`src/rtl/pipe_hazard_ctrl_pkg.sv`:
```
// Shared pipeline definitions for the hazard controller: FSM states, register-index
// constants and the bundled enable/flush control word.
package pipe_hazard_ctrl_pkg;

  typedef enum logic [1:0] {
    RUN   = 2'd0,
    DWAIT = 2'd1,
    ERR   = 2'd2
  } haz_state_e;

  localparam int REG_IDX_W = 5;
  localparam logic [REG_IDX_W-1:0] REG_ZERO = 5'd0;

  typedef struct packed {
    logic pc_en;
    logic ifid_en;
    logic idex_en;
    logic exmem_en;
    logic memwb_en;
    logic ifid_flush;
    logic idex_flush;
  } pipe_ctrl_t;

  // Normal flow: every stage advances, nothing squashed.
  function automatic pipe_ctrl_t ctrl_run();
    pipe_ctrl_t c;
    c            = '1;
    c.ifid_flush = 1'b0;
    c.idex_flush = 1'b0;
    return c;
  endfunction

endpackage

```
`src/rtl/pipe_hazard_ctrl_hazard_detect.sv`:
```
// Combinational load-use hazard compare between the ID instruction's sources and a
// load sitting in EX; shared with the forwarding unit.
module hazard_detect
  import pipe_hazard_ctrl_pkg::*;
(
  input  logic [REG_IDX_W-1:0] id_rs1_addr,
  input  logic [REG_IDX_W-1:0] id_rs2_addr,
  input  logic                 id_rs1_used,
  input  logic                 id_rs2_used,
  input  logic                 ex_mem_read,
  input  logic [REG_IDX_W-1:0] ex_rd_addr,
  output logic                 load_use
);

  logic rs1_hit;
  logic rs2_hit;

  assign rs1_hit  = id_rs1_used && (id_rs1_addr == ex_rd_addr);
  assign rs2_hit  = id_rs2_used && (id_rs2_addr == ex_rd_addr);
  // x0 is hardwired to zero, so a load "writing" it never creates a dependency.
  assign load_use = ex_mem_read && (ex_rd_addr != REG_ZERO) && (rs1_hit || rs2_hit);

endmodule

```
`src/rtl/pipe_hazard_ctrl.sv`:
```
// Stall/flush controller for the 5-stage pipeline with a data-memory wait FSM and
// timeout watchdog. Optional perf counters are built when HAZ_PERF_CNT_EN is defined.
module pipe_hazard_ctrl
  import pipe_hazard_ctrl_pkg::*;
#(
  parameter int WAIT_TIMEOUT = 256,
  parameter int CNT_W        = 9
) (
  input  logic        clk,
  input  logic        rst,
  input  logic [4:0]  id_rs1_addr,
  input  logic [4:0]  id_rs2_addr,
  input  logic        id_rs1_used,
  input  logic        id_rs2_used,
  input  logic        ex_mem_read,
  input  logic [4:0]  ex_rd_addr,
  input  logic        ex_branch_taken,
  input  logic        imem_ready,
  input  logic        dmem_req,
  input  logic        dmem_ready,
  output logic        pc_en,
  output logic        ifid_en,
  output logic        idex_en,
  output logic        exmem_en,
  output logic        memwb_en,
  output logic        ifid_flush,
  output logic        idex_flush,
  output logic        haz_err
`ifdef HAZ_PERF_CNT_EN
  ,
  output logic [31:0] perf_stall_cyc,
  output logic [31:0] perf_flush_evt
`endif
);

  localparam logic [CNT_W-1:0] CNT_MAX = '1;
  localparam logic [CNT_W-1:0] TIMEOUT = CNT_W'(WAIT_TIMEOUT);
  localparam logic [CNT_W-1:0] CNT_ONE = CNT_W'(1);

  haz_state_e       state_q, state_d;
  logic [CNT_W-1:0] wait_cnt_q, wait_cnt_d;
  pipe_ctrl_t       prio_ctrl;
  pipe_ctrl_t       ctrl;
  logic             load_use;
  logic             dstall;

  function automatic logic [CNT_W-1:0] sat_inc(input logic [CNT_W-1:0] v);
    return (v == CNT_MAX) ? v : v + CNT_ONE;
  endfunction

  function automatic logic timed_out(input logic [CNT_W-1:0] v);
    return (WAIT_TIMEOUT != 0) && (v >= TIMEOUT);
  endfunction

  hazard_detect u_hazard_detect (
    .id_rs1_addr (id_rs1_addr),
    .id_rs2_addr (id_rs2_addr),
    .id_rs1_used (id_rs1_used),
    .id_rs2_used (id_rs2_used),
    .ex_mem_read (ex_mem_read),
    .ex_rd_addr  (ex_rd_addr),
    .load_use    (load_use)
  );

  assign dstall = dmem_req && !dmem_ready;

  // Redirect beats load-use: the dependent ID instruction is squashed anyway.
  always_comb begin
    prio_ctrl = ctrl_run();
    if (ex_branch_taken) begin
      prio_ctrl.ifid_flush = 1'b1;
      prio_ctrl.idex_flush = 1'b1;
    end else if (load_use) begin
      prio_ctrl.pc_en      = 1'b0;
      prio_ctrl.ifid_en    = 1'b0;
      prio_ctrl.idex_flush = 1'b1;
    end else if (!imem_ready) begin
      prio_ctrl.pc_en      = 1'b0;
      prio_ctrl.ifid_flush = 1'b1;
    end
  end

  always_comb begin
    state_d    = state_q;
    wait_cnt_d = wait_cnt_q;
    ctrl       = '0;
    case (state_q)
      RUN: begin
        if (dstall) begin
          wait_cnt_d = CNT_ONE;
          state_d    = timed_out(CNT_ONE) ? ERR : DWAIT;
        end else begin
          ctrl = prio_ctrl;
        end
      end
      DWAIT: begin
        // A branch held in EX during the freeze is honoured here on release.
        if (!dmem_ready) begin
          wait_cnt_d = sat_inc(wait_cnt_q);
          state_d    = timed_out(wait_cnt_d) ? ERR : DWAIT;
        end else begin
          ctrl       = prio_ctrl;
          wait_cnt_d = '0;
          state_d    = RUN;
        end
      end
      ERR: begin
        ctrl = '0;
      end
      default: begin
        wait_cnt_d = '0;
        state_d    = RUN;
      end
    endcase
  end

  always_ff @(posedge clk or negedge rst) begin
    if (!rst) begin
      state_q    <= RUN;
      wait_cnt_q <= '0;
    end else begin
      state_q    <= state_d;
      wait_cnt_q <= wait_cnt_d;
    end
  end

  assign pc_en      = rst && ctrl.pc_en;
  assign ifid_en    = rst && ctrl.ifid_en;
  assign idex_en    = rst && ctrl.idex_en;
  assign exmem_en   = rst && ctrl.exmem_en;
  assign memwb_en   = rst && ctrl.memwb_en;
  assign ifid_flush = rst && ctrl.ifid_flush;
  assign idex_flush = rst && ctrl.idex_flush;
  assign haz_err    = (state_q == ERR);

`ifdef HAZ_PERF_CNT_EN
  logic [31:0] perf_stall_q, perf_stall_d;
  logic [31:0] perf_flush_q, perf_flush_d;

  always_comb begin
    perf_stall_d = perf_stall_q;
    perf_flush_d = perf_flush_q;
    if (state_q != ERR) begin
      if (!ctrl.pc_en)     perf_stall_d = perf_stall_q + 32'd1;
      if (ctrl.idex_flush) perf_flush_d = perf_flush_q + 32'd1;
    end
  end

  always_ff @(posedge clk or negedge rst) begin
    if (!rst) begin
      perf_stall_q <= '0;
      perf_flush_q <= '0;
    end else begin
      perf_stall_q <= perf_stall_d;
      perf_flush_q <= perf_flush_d;
    end
  end

  assign perf_stall_cyc = perf_stall_q;
  assign perf_flush_evt = perf_flush_q;
`endif

endmodule

```
`config.mk`:
```
export PLATFORM = asap7
export DESIGN_NAME = pipe_hazard_ctrl
export DESIGN_NICKNAME = d
export VERILOG_FILES = /design/src/rtl/pipe_hazard_ctrl_pkg.sv /design/src/rtl/pipe_hazard_ctrl_hazard_detect.sv /design/src/rtl/pipe_hazard_ctrl.sv
export SDC_FILE = /design/constraint.sdc
export NUM_CORES = 1
export LEC_CHECK = 0
export BUFFER_PORTS_ARGS = -buffer_cell BUFx4_ASAP7_75t_R
export CAP_MARGIN = 20
export CELL_PAD_IN_SITES_DETAIL_PLACEMENT = 0
export CELL_PAD_IN_SITES_GLOBAL_PLACEMENT = 1
export CORE_UTILIZATION = 35
export CORNER = WC
export CTS_CLUSTER_DIAMETER = 30
export DETAILED_ROUTE_END_ITERATION = 10
export PLACE_DENSITY_LB_ADDON = 0.1
export SETUP_SLACK_MARGIN = 40.0
export SYNTH_ARGS = -nofsm -noshare
export SYNTH_HDL_FRONTEND = slang
export SYNTH_SLANG_ARGS = --single-unit
```
`constraint.sdc`:
```
# times in ps, capacitances in fF
create_clock -name clk -period 420 [get_ports clk]
set_clock_uncertainty 5 [all_clocks]
set_input_delay 42 -clock clk [delete_from_list [all_inputs] [get_ports clk]]
set_output_delay 42 -clock clk [all_outputs]
set_load 5 [all_outputs]
```
==> impl_metrics.json, run 1 <==
{
  "grt_pass1_vias": 962,
  "pwr-share-comb": 0.468,
  "r2r_setup_slack_ps": 47,
  "wl_um": 234,
  "powerDensity_nw_per_um2": 3110,
  "hold_viol": 0,
  "std_cell_rows": 21,
  "cp_max_fo": 4,
  "rr_startpoint": "wait_cnt_q[3]",
  "max_freq_ghz": 2.68,
  "yosys_warnings": 1,
  "drt_iter0_markers": 12,
  "grt_pass1_wl_um": 397,
  "cts.path.max_buffers": 2,
  "ys_seq_area_frac": 0.309,
  "crit_chain": "OR4x2 > OR4x2 > OR3x1 > OA211x2",
  "drtAntennaViolNets": 0,
  "swShare": 0.334,
  "num-nets-final": 161,
  "gp_congestion": 0.464,
  "drive_gt1_frac": 0.541,
  "die-area_um2": 62.7,
  "worstSetupEndpointType": "register",
  "layout_commonest_cell": "BUFx4",
  "r2r-end": "state_q[0]",
  "outcome": "completed",
  "portBuffers": 31,
  "fin_ws_ps": 46.6,
  "slew_headroom": 0.761,
  "tns_ps": 0,
  "dp_slack_ps": 32.5,
  "nFillCells": 191,
  "r2r_cells": 4,
  "layout_common_cells": "BUFx4, INVx1, BUFx2",
  "cpPeakStageDelay_ps": 96,
  "synth.distinct_cells": 25,
  "internal-power_w": 0.0000352,
  "leakagePower_nw": 188,
  "antenna_cells": 0,
  "vdd_drop_max_uv": 2350,
  "drc": 0,
  "p_sw_w": 0.0000177,
  "syn-cell-area_um2": 12.3,
  "p_clk_frac": 0.236,
  "slew_violations": 0,
  "cts_tree": "built",
  "hold_class": "input port to asynchronous set/reset pin",
  "cts_made_buffers": 3,
  "die_x_um": 7.92,
  "crit_top_cell": "OR4x2",
  "rsz0062_at_grt": "true",
  "core_um2": 33.4,
  "die_h_um": 7.92,
  "dr.pass1.iters": 4,
  "worstSetupPathType": "register to register",
  "clkTransAtPathRegs_ps": 28,
  "crit_required_ps": 464,
  "grt_usage": 0.0516,
  "viasPerCell": 5.47,
  "initial_core_util": 0.367,
  "insertion_delay_ps": 57,
  "syn2layout_area_growth_pct": 39.6,
  "start_kind": "register",
  "worst_slew_pin_slew_ps": 76.6,
  "drt-wirelength-per-cell_um": 1.32,
  "power_frac_seq": 0.296,
  "setup.worst_path.start": "wait_cnt_q[3]",
  "ys_ff_latch": 10,
  "grt_max_degree": 12,
  "dp_hpwl_um": 197,
  "cap_violations": 0,
  "arrival_ps": 417,
  "netlist_instances": 95,
  "ios": 32,
  "fin_crit_sh": 0.889,
  "clock-root-buffer": "BUFx2",
  "syn_area_per_cell_um2": 0.129,
  "period_needed_ps": 373,
  "clock_sinks": 10,
  "crit_slowest_cell": "DFFASRHQNx1",
  "setup_viol": 0,
  "cts_htree_levels": 1,
  "gr-total-overflow": 0,
  "vias": 968
}
## sequential cells by signal (all words and copies together), names as in the netlist
signal      count
state_q         2
wait_cnt_q      8
## cells in the mapped netlist (all sizes together)
cell type  instances  area [µm²]
AND2               6       0.525
AND3               1      0.0875
AND4               3       0.306
AO21               4       0.350
AO32               9        1.05
AOI22              1       0.146
BUF               13        1.02
DFFASRHQN         10        3.79
INV               13       0.569
NAND2              5       0.437
NAND3              1       0.160
OA21               2       0.204
OA211              4       0.467
OA31               1       0.219
OR2                2       0.204
OR3                3       0.262
OR4                2       0.233
OR5                2       0.248
TIEHI              1      0.0437
XNOR2             11        1.78
XOR2               1       0.160
## routing by layer
metal	vias to the layer above	track usage	routed length [µm]	part of all wire
M7	-	0	0	0
M6	0	0	0	0
M5	0	0.0314	23	0.098
M4	23	0.0303	23	0.098
M3	65	0.0883	100	0.43
M2	488	0.108	87	0.37
M1	392	-	-	-
## area by class of cell
| type | count | area [µm²] | share of cell area |
|---|---|---|---|
| tie cells | 10 | 0.437 | 0.0256 |
| repair buffers | 41 | 3.98 | 0.233 |
| flip-flops and latches | 10 | 3.79 | 0.221 |
| clock buffers | 3 | 0.219 | 0.0128 |
| inverters | 13 | 0.569 | 0.0332 |
| well taps | 42 | 1.22 | 0.0716 |
| multi-input cells | 58 | 6.90 | 0.403 |
## stage by stage
| stage | hold slack [ps] | total power, W | instance area, µm² | util | instances |
|---|---|---|---|---|---|
| after detailed placement | 44.7 | 0.0000402 | 16.2 | 0.487 | 167 |
| after floorplan | 8.75 | 0.0000320 | 12.7 | - | 104 |
| after global placement | 44.8 | 0.0000402 | 16.2 | 0.487 | 167 |
| final | 3.19 | 0.0000532 | 17.1 | 0.513 | 177 |
| after global routing | 1.51 | 0.0000554 | 17.1 | 0.513 | 177 |
| after CTS | 3.33 | 0.0000532 | 16.9 | 0.507 | 175 |
## critical path, delay by kind of cell, from the launching register on
kind	cells	cell delay, ps
AO/OA/AOI/OAI	1	52
flip-flops	1	96
AND/OR/NAND/NOR	3	212
## power by group through the flow
| stage | Clock [W] | Sequential, W | Combinational [W] |
|---|---|---|---|
| 5_1_grt | 0.0000134 | 0.0000158 | 0.0000262 |
| 2_1_floorplan | 0 | 0.0000168 | 0.0000151 |
| 3_5_place_dp | 0 | 0.0000161 | 0.0000240 |
| 3_3_place_gp | 0 | 0.0000161 | 0.0000241 |
| 6_report | 0.0000125 | 0.0000157 | 0.0000249 |
| 4_1_cts | 0.0000128 | 0.0000158 | 0.0000247 |
## kinds of logic (layout without fill, tap and decap cells)
logic type                Yosys count  after routing  share of synthesized area
buffers and inverters              26             57                      0.130
other                               1             10                    0.00357
DFF                                10             10                      0.309
xor gates and xnor gates           12             12                      0.158
AOI/OAI and AO/OA                  21             21                      0.199
and+or+nand+nor                    25             25                      0.201
## worst max-delay path by stage
stage | endpoint | depth (start not counted)
global placement | state_q[0] | 4
floorplan | state_q[0] | 5
CTS | ifid_flush | 4
detailed placement | state_q[0] | 4
finish | state_q[0] | 4
global route | ifid_flush | 4
## timing repair
action,CTS,global route
setup endpoints to repair,3,3
pin swaps,2,4
hold endpoints to repair,10,0
setup buffers,4,2
gates resized for setup,3,2
hold buffers,1,0
No activity file was read; power rests on OpenSTA's default activity.
==> inputs of run 2 (changes only) <==
--- a/config.mk
+++ b/config.mk
@@ -11,6 +11,7 @@
 export CELL_PAD_IN_SITES_GLOBAL_PLACEMENT = 1
 export CORE_UTILIZATION = 35
 export CORNER = WC
+export CTS_BUF_LIST = BUFx8_ASAP7_75t_R
 export CTS_CLUSTER_DIAMETER = 30
 export DETAILED_ROUTE_END_ITERATION = 10
 export PLACE_DENSITY_LB_ADDON = 0.1
==> run 2 against run 1 <==
Combinational power barely moved. First-iteration DRC count is the same. Clock-buffer cell count stayed put. Core utilization increased by 0.52 points. Worst hold slack improved by 1.5 ps. Global-route usage did not move. Design area increased by 1.0%. Highest routed layer unchanged. Wire length grew 0.85%. Non-clock buffer count shrank 1. Via count down 1.8%. Cell count down 0.56%.
==> impl_metrics.json, run 2 (same netlist as run 1, synthesis figures left out) <==
{
  "worstSetupEndpointType": "register",
  "grt.busiest_layer": "M2",
  "leakagePower_nw": 191,
  "p_clk_frac": 0.394,
  "cap_violations": 0,
  "power_frac_seq": 0.237,
  "grt_use_m4": 0.0303,
  "hold_class": "input port to asynchronous set/reset pin",
  "crit_chain": "OR4x2 > OR4x2 > OR3x1 > OA211x2",
  "reg_top3": "wait_cnt_q (8), state_q (2)",
  "layout_common_cells": "BUFx4, INVx1, XNOR2x2, DFFASRHQNx1, TIEHIx1",
  "ios": 32,
  "die_x_um": 7.92,
  "cp_top_family": "simple AND/OR/NAND/NOR gates",
  "std_cell_rows": 21,
  "slew_violations": 0,
  "clkTransAtPathRegs_ps": 16,
  "cts.path.max_buffers": 2,
  "arrival_ps": 421,
  "worstSetupPathType": "register to register",
  "fin_ws_ps": 44.3,
  "grt_max_degree": 12,
  "setup_viol": 0,
  "cp_max_fo": 5,
  "layout_commonest_cell": "BUFx4",
  "largest_reg_flops": 8,
  "worst_slew_pin_slew_ps": 76.6,
  "cts_made_buffers": 3,
  "gr-total-overflow": 0,
  "nFillCells": 192,
  "core_um2": 33.4,
  "die-area_um2": 62.7,
  "grt_use_m3": 0.0883,
  "pwr-share-comb": 0.369,
  "gp_congestion": 0.464,
  "swShare": 0.274,
  "vdd_drop_max_uv": 4180,
  "max_flop_register": "wait_cnt_q",
  "num-nets-final": 160,
  "path_buf_inv": 0,
  "cts_tree": "built",
  "dr.pass1.iters": 2,
  "drt_iter0_markers": 12,
  "clock_sinks": 10,
  "max_freq_ghz": 2.66,
  "crit_required_ps": 465,
  "m2_usage": 0.108,
  "hold_viol": 0,
  "wl_um": 236,
  "final_core_util": 0.518,
  "drive_gt1_frac": 0.537,
  "viasPerCell": 5.40,
  "dp_hpwl_um": 197,
  "initial_core_util": 0.367,
  "crit_slowest_cell": "DFFASRHQNx1",
  "period_needed_ps": 376,
  "insertion_delay_ps": 59,
  "grt_usage": 0.0516,
  "drc": 0,
  "dp_slack_ps": 32.5,
  "start_kind": "register",
  "rsz0062_at_grt": "true",
  "vias": 951,
  "powerDensity_nw_per_um2": 3860,
  "drtAntennaViolNets": 0,
  "grt_pass1_wl_um": 397,
  "grt_pass1_vias": 960,
  "outcome": "completed",
  "p_sw_w": 0.0000183,
  "internal-power_w": 0.0000483,
  "antenna_cells": 0,
  "drt-wirelength-per-cell_um": 1.34,
  "syn2layout_area_growth_pct": 41.0,
  "slew_headroom": 0.761,
  "tns_ps": 0,
  "die_h_um": 7.92,
  "fin_crit_sh": 0.895,
  "clock-root-buffer": "BUFx8",
  "crit_top_cell": "OR4x2",
  "portBuffers": 31,
  "cts_htree_levels": 1,
  "cpPeakStageDelay_ps": 92
}
==> run 2: cell count changes in the layout (fill, tap and decap cells not counted) <==
cell / previous run / this run
BUFx2: 13 / 9
BUFx8: 0 / 3
BUFx4f: 0 / 2
BUFx6f: 2 / 0
==> run 2: final timing paths <==
kind	start	endpoint	slack (ps)	cells past startpoint
worst max-delay path	wait_cnt_q[0]	state_q[0]	44	4
worst min-delay path	rst	wait_cnt_q[0]	5	2
worst max register to register	wait_cnt_q[0]	state_q[0]	44	4
worst min register to register	wait_cnt_q[5]	wait_cnt_q[5]	109	2
max in group asynchronous	rst	wait_cnt_q[6]	391	2
min in group clk	dmem_req	state_q[0]	43	2
==> run 2: metrics by stage <==
| step | hold WS, ps | instances | instance area (µm²) | power [W] |
|---|---|---|---|---|
| finish | 4.69 | 176 | 17.3 | 0.0000668 |
| detailed placement | 44.7 | 167 | 16.2 | 0.0000402 |
| global route | 6.25 | 176 | 17.3 | 0.0000691 |
| floorplan | 8.75 | 104 | 12.7 | 0.0000320 |
| CTS | 5.85 | 174 | 17.1 | 0.0000670 |
| global placement | 44.8 | 167 | 16.2 | 0.0000402 |
==> run 2: area by class of cell <==
class,count,area (µm²),area share
clock buffer,3,0.525,0.0304
inverter,13,0.569,0.0329
timing repair buffer,40,3.85,0.223
sequential,10,3.79,0.219
tap,42,1.22,0.0708
tie,10,0.437,0.0253
multi-input combinational,58,6.90,0.399
==> run 2: layer usage <==
layer | wire length [µm] | vias up
M1 | - | 390
M2 | 86 | 485
M3 | 103 | 53
M4 | 23 | 23
M5 | 23 | 0
M6 | 0 | 0
M7 | 0 | -
==> run 2: what timing repair did <==
item,4_1_cts,5_1_grt
setup buffers,3,2
endpoints found under the hold margin,10,0
resized for setup,3,0
setup endpoints to repair,3,3
gates cloned,0,0
hold buffers,1,0
pin swaps,1,1
==> run 2: power groups by stage <==
stage          Combinational (W)  Clock [W]  Sequential (W)
6_report               0.0000247  0.0000263       0.0000158
5_1_grt                0.0000259  0.0000272       0.0000159
4_1_cts                0.0000247  0.0000265       0.0000158
3_5_place_dp           0.0000240          0       0.0000161
3_3_place_gp           0.0000241          0       0.0000161
2_1_floorplan          0.0000151          0       0.0000168
==> inputs of run 3 (changes only) <==
==> constraint.sdc (replaced) <==
# times in ps, capacitances in fF
create_clock -name clk -period 450 [get_ports clk]
set_clock_uncertainty 5 [all_clocks]
set_input_delay 45 -clock clk [delete_from_list [all_inputs] [get_ports clk]]
set_output_delay 45 -clock clk [all_outputs]
set_load 5 [all_outputs]
==> run 3 against run 2 <==
Via count fell by 2.0%. First-iteration DRC count increased by 42%. Non-clock buffer count shrank 5. Design area fell by 1.6%. Cell count is 2.3% lower. Critical endpoint unchanged. Worst hold slack better by 2.9 ps. Critical path depth did not move. Clock power increased by 17%. Wire length down 3.0%. Maximum frequency fell by 5.9%. Flip-flop and latch count unchanged. Critical path type unchanged.
==> impl_metrics.json, run 3 (same netlist as run 1, synthesis figures left out) <==
{
  "layout_common_cells": "BUFx4, INVx1, XNOR2x2, DFFASRHQNx1, TIEHIx1",
  "ios": 32,
  "start_kind": "register",
  "drc": 0,
  "dr.pass1.iters": 2,
  "rr_startpoint": "wait_cnt_q[1]",
  "die_h_um": 7.92,
  "cap_violations": 0,
  "cts_htree_levels": 1,
  "fin_area_um2": 17.0,
  "clock-root-buffer": "BUFx8",
  "gr-total-overflow": 0,
  "worst_slew_pin_slew_ps": 77.0,
  "m2_usage": 0.0981,
  "grt_usage": 0.0515,
  "reg_top3": "wait_cnt_q (8), state_q (2)",
  "initial_core_util": 0.367,
  "outcome": "completed",
  "antenna_cells": 0,
  "final_core_util": 0.510,
  "insertion_delay_ps": 60,
  "portBuffers": 31,
  "cts.path.max_buffers": 2,
  "rsz0062_at_grt": "false",
  "grt_pass1_vias": 978,
  "vias": 932,
  "period_needed_ps": 399,
  "cp_max_fo": 6,
  "hold_viol": 0,
  "largest_reg_flops": 8,
  "drtAntennaViolNets": 0,
  "std_cell_rows": 21,
  "r2r_setup_slack_ps": 51,
  "slew_violations": 0,
  "vdd_drop_max_uv": 3470,
  "fin_crit_sh": 0.887,
  "final_cells": 172,
  "grt.busiest_layer": "M2",
  "viasPerCell": 5.42,
  "drive_gt1_frac": 0.523,
  "max_freq_ghz": 2.51,
  "placed_cell_area_um2": 16.2,
  "r2r-end": "state_q[0]",
  "core_um2": 33.4,
  "powerDensity_nw_per_um2": 3980,
  "wl_um": 229,
  "grt_max_degree": 12,
  "report.power.total_w": 0.0000678,
  "setup_viol": 0,
  "drt-wirelength-per-cell_um": 1.33,
  "grt_pass1_wl_um": 397,
  "arrival_ps": 445,
  "worstSetupEndpointType": "register",
  "syn2layout_area_growth_pct": 38.8,
  "post_cts_resized": 0,
  "layout_commonest_cell": "BUFx4",
  "clock_sinks": 10,
  "placed_cells": 166,
  "clkTransAtPathRegs_ps": 16,
  "num-nets-final": 155,
  "slew_headroom": 0.760,
  "grt_use_m3": 0.0973,
  "r2r_cells": 4,
  "tns_ps": 0,
  "gp_congestion": 0.468,
  "crit_required_ps": 496,
  "dp_hpwl_um": 200,
  "die-area_um2": 62.7,
  "cts_tree": "built",
  "worstSetupPathType": "register to register",
  "hold_class": "input port to asynchronous set/reset pin",
  "leakagePower_nw": 186,
  "max_flop_register": "wait_cnt_q",
  "die_x_um": 7.92,
  "drt_iter0_markers": 17,
  "cts_made_buffers": 3,
  "grt_use_m4": 0.0241
}
-- run 3: cell count changes in the layout (fill, tap and decap cells not counted) --
cell,delta
BUFx4,+2
BUFx8,+1
AND2x2,+1
BUFx4f,-2
BUFx2,-5
AND2x4,-1
-- run 3: critical path, stage by stage, from the launching register on --
cell and delay [ps]:
DFFASRHQNx1 108, OR4x2 92, OR4x2 86, OR3x1 46, OA211x2 53
-- run 3: worst max-delay path by stage --
stage	startpoint	end	slack (ps)
6_report	wait_cnt_q[1]	state_q[0]	51
5_1_grt	wait_cnt_q[1]	state_q[0]	43
4_1_cts	state_q[1]	ifid_flush	41
3_5_place_dp	wait_cnt_q[1]	state_q[0]	52
3_3_place_gp	wait_cnt_q[1]	state_q[0]	56
2_1_floorplan	wait_cnt_q[0]	state_q[0]	36
-- run 3: what timing repair did --
action	CTS	global route
pin swaps	1	0
hold buffers	1	0
setup buffers	0	1
endpoints found under the hold margin	10	0
setup endpoints to repair	2	2
-- run 3: stage by stage --
stage | setup WS, ps | hold WS [ps]
final | 50.8 | 7.59
after global routing | 43.0 | 8.12
after CTS | 40.8 | 7.98
after detailed placement | 51.8 | 47.4
after global placement | 56.1 | 47.8
after floorplan | 36.1 | 11.8
-- run 3: area by class of cell --
| cell class | count | area, µm² |
|---|---|---|
| Timing Repair Buffer | 35 | 3.46 |
| Inverter | 13 | 0.569 |
| Tap cell | 42 | 1.22 |
| Tie cell | 10 | 0.437 |
| Multi-Input combinational cell | 58 | 6.84 |
| Sequential cell | 10 | 3.79 |
| Fill cell | 201 | 16.4 |
| Clock buffer | 4 | 0.700 |
-- run 3: per-layer routing --
layer	vias to the layer above	wire length (µm)	part of all wire
M7	-	0	0
M6	0	0	0
M5	0	26	0.11
M4	27	21	0.092
M3	51	101	0.44
M2	472	80	0.35
M1	382	-	-
-- run 3: report_power, final --
| group | internal (W) | switching (W) | leakage, nW |
|---|---|---|---|
| Clock | 0.0000234 | 0.00000743 | 13.2 |
| Sequential | 0.0000142 | 0.000000862 | 19.2 |
| Combinational | 0.0000126 | 0.00000907 | 153 |
| Total | 0.0000503 | 0.0000174 | 186 |
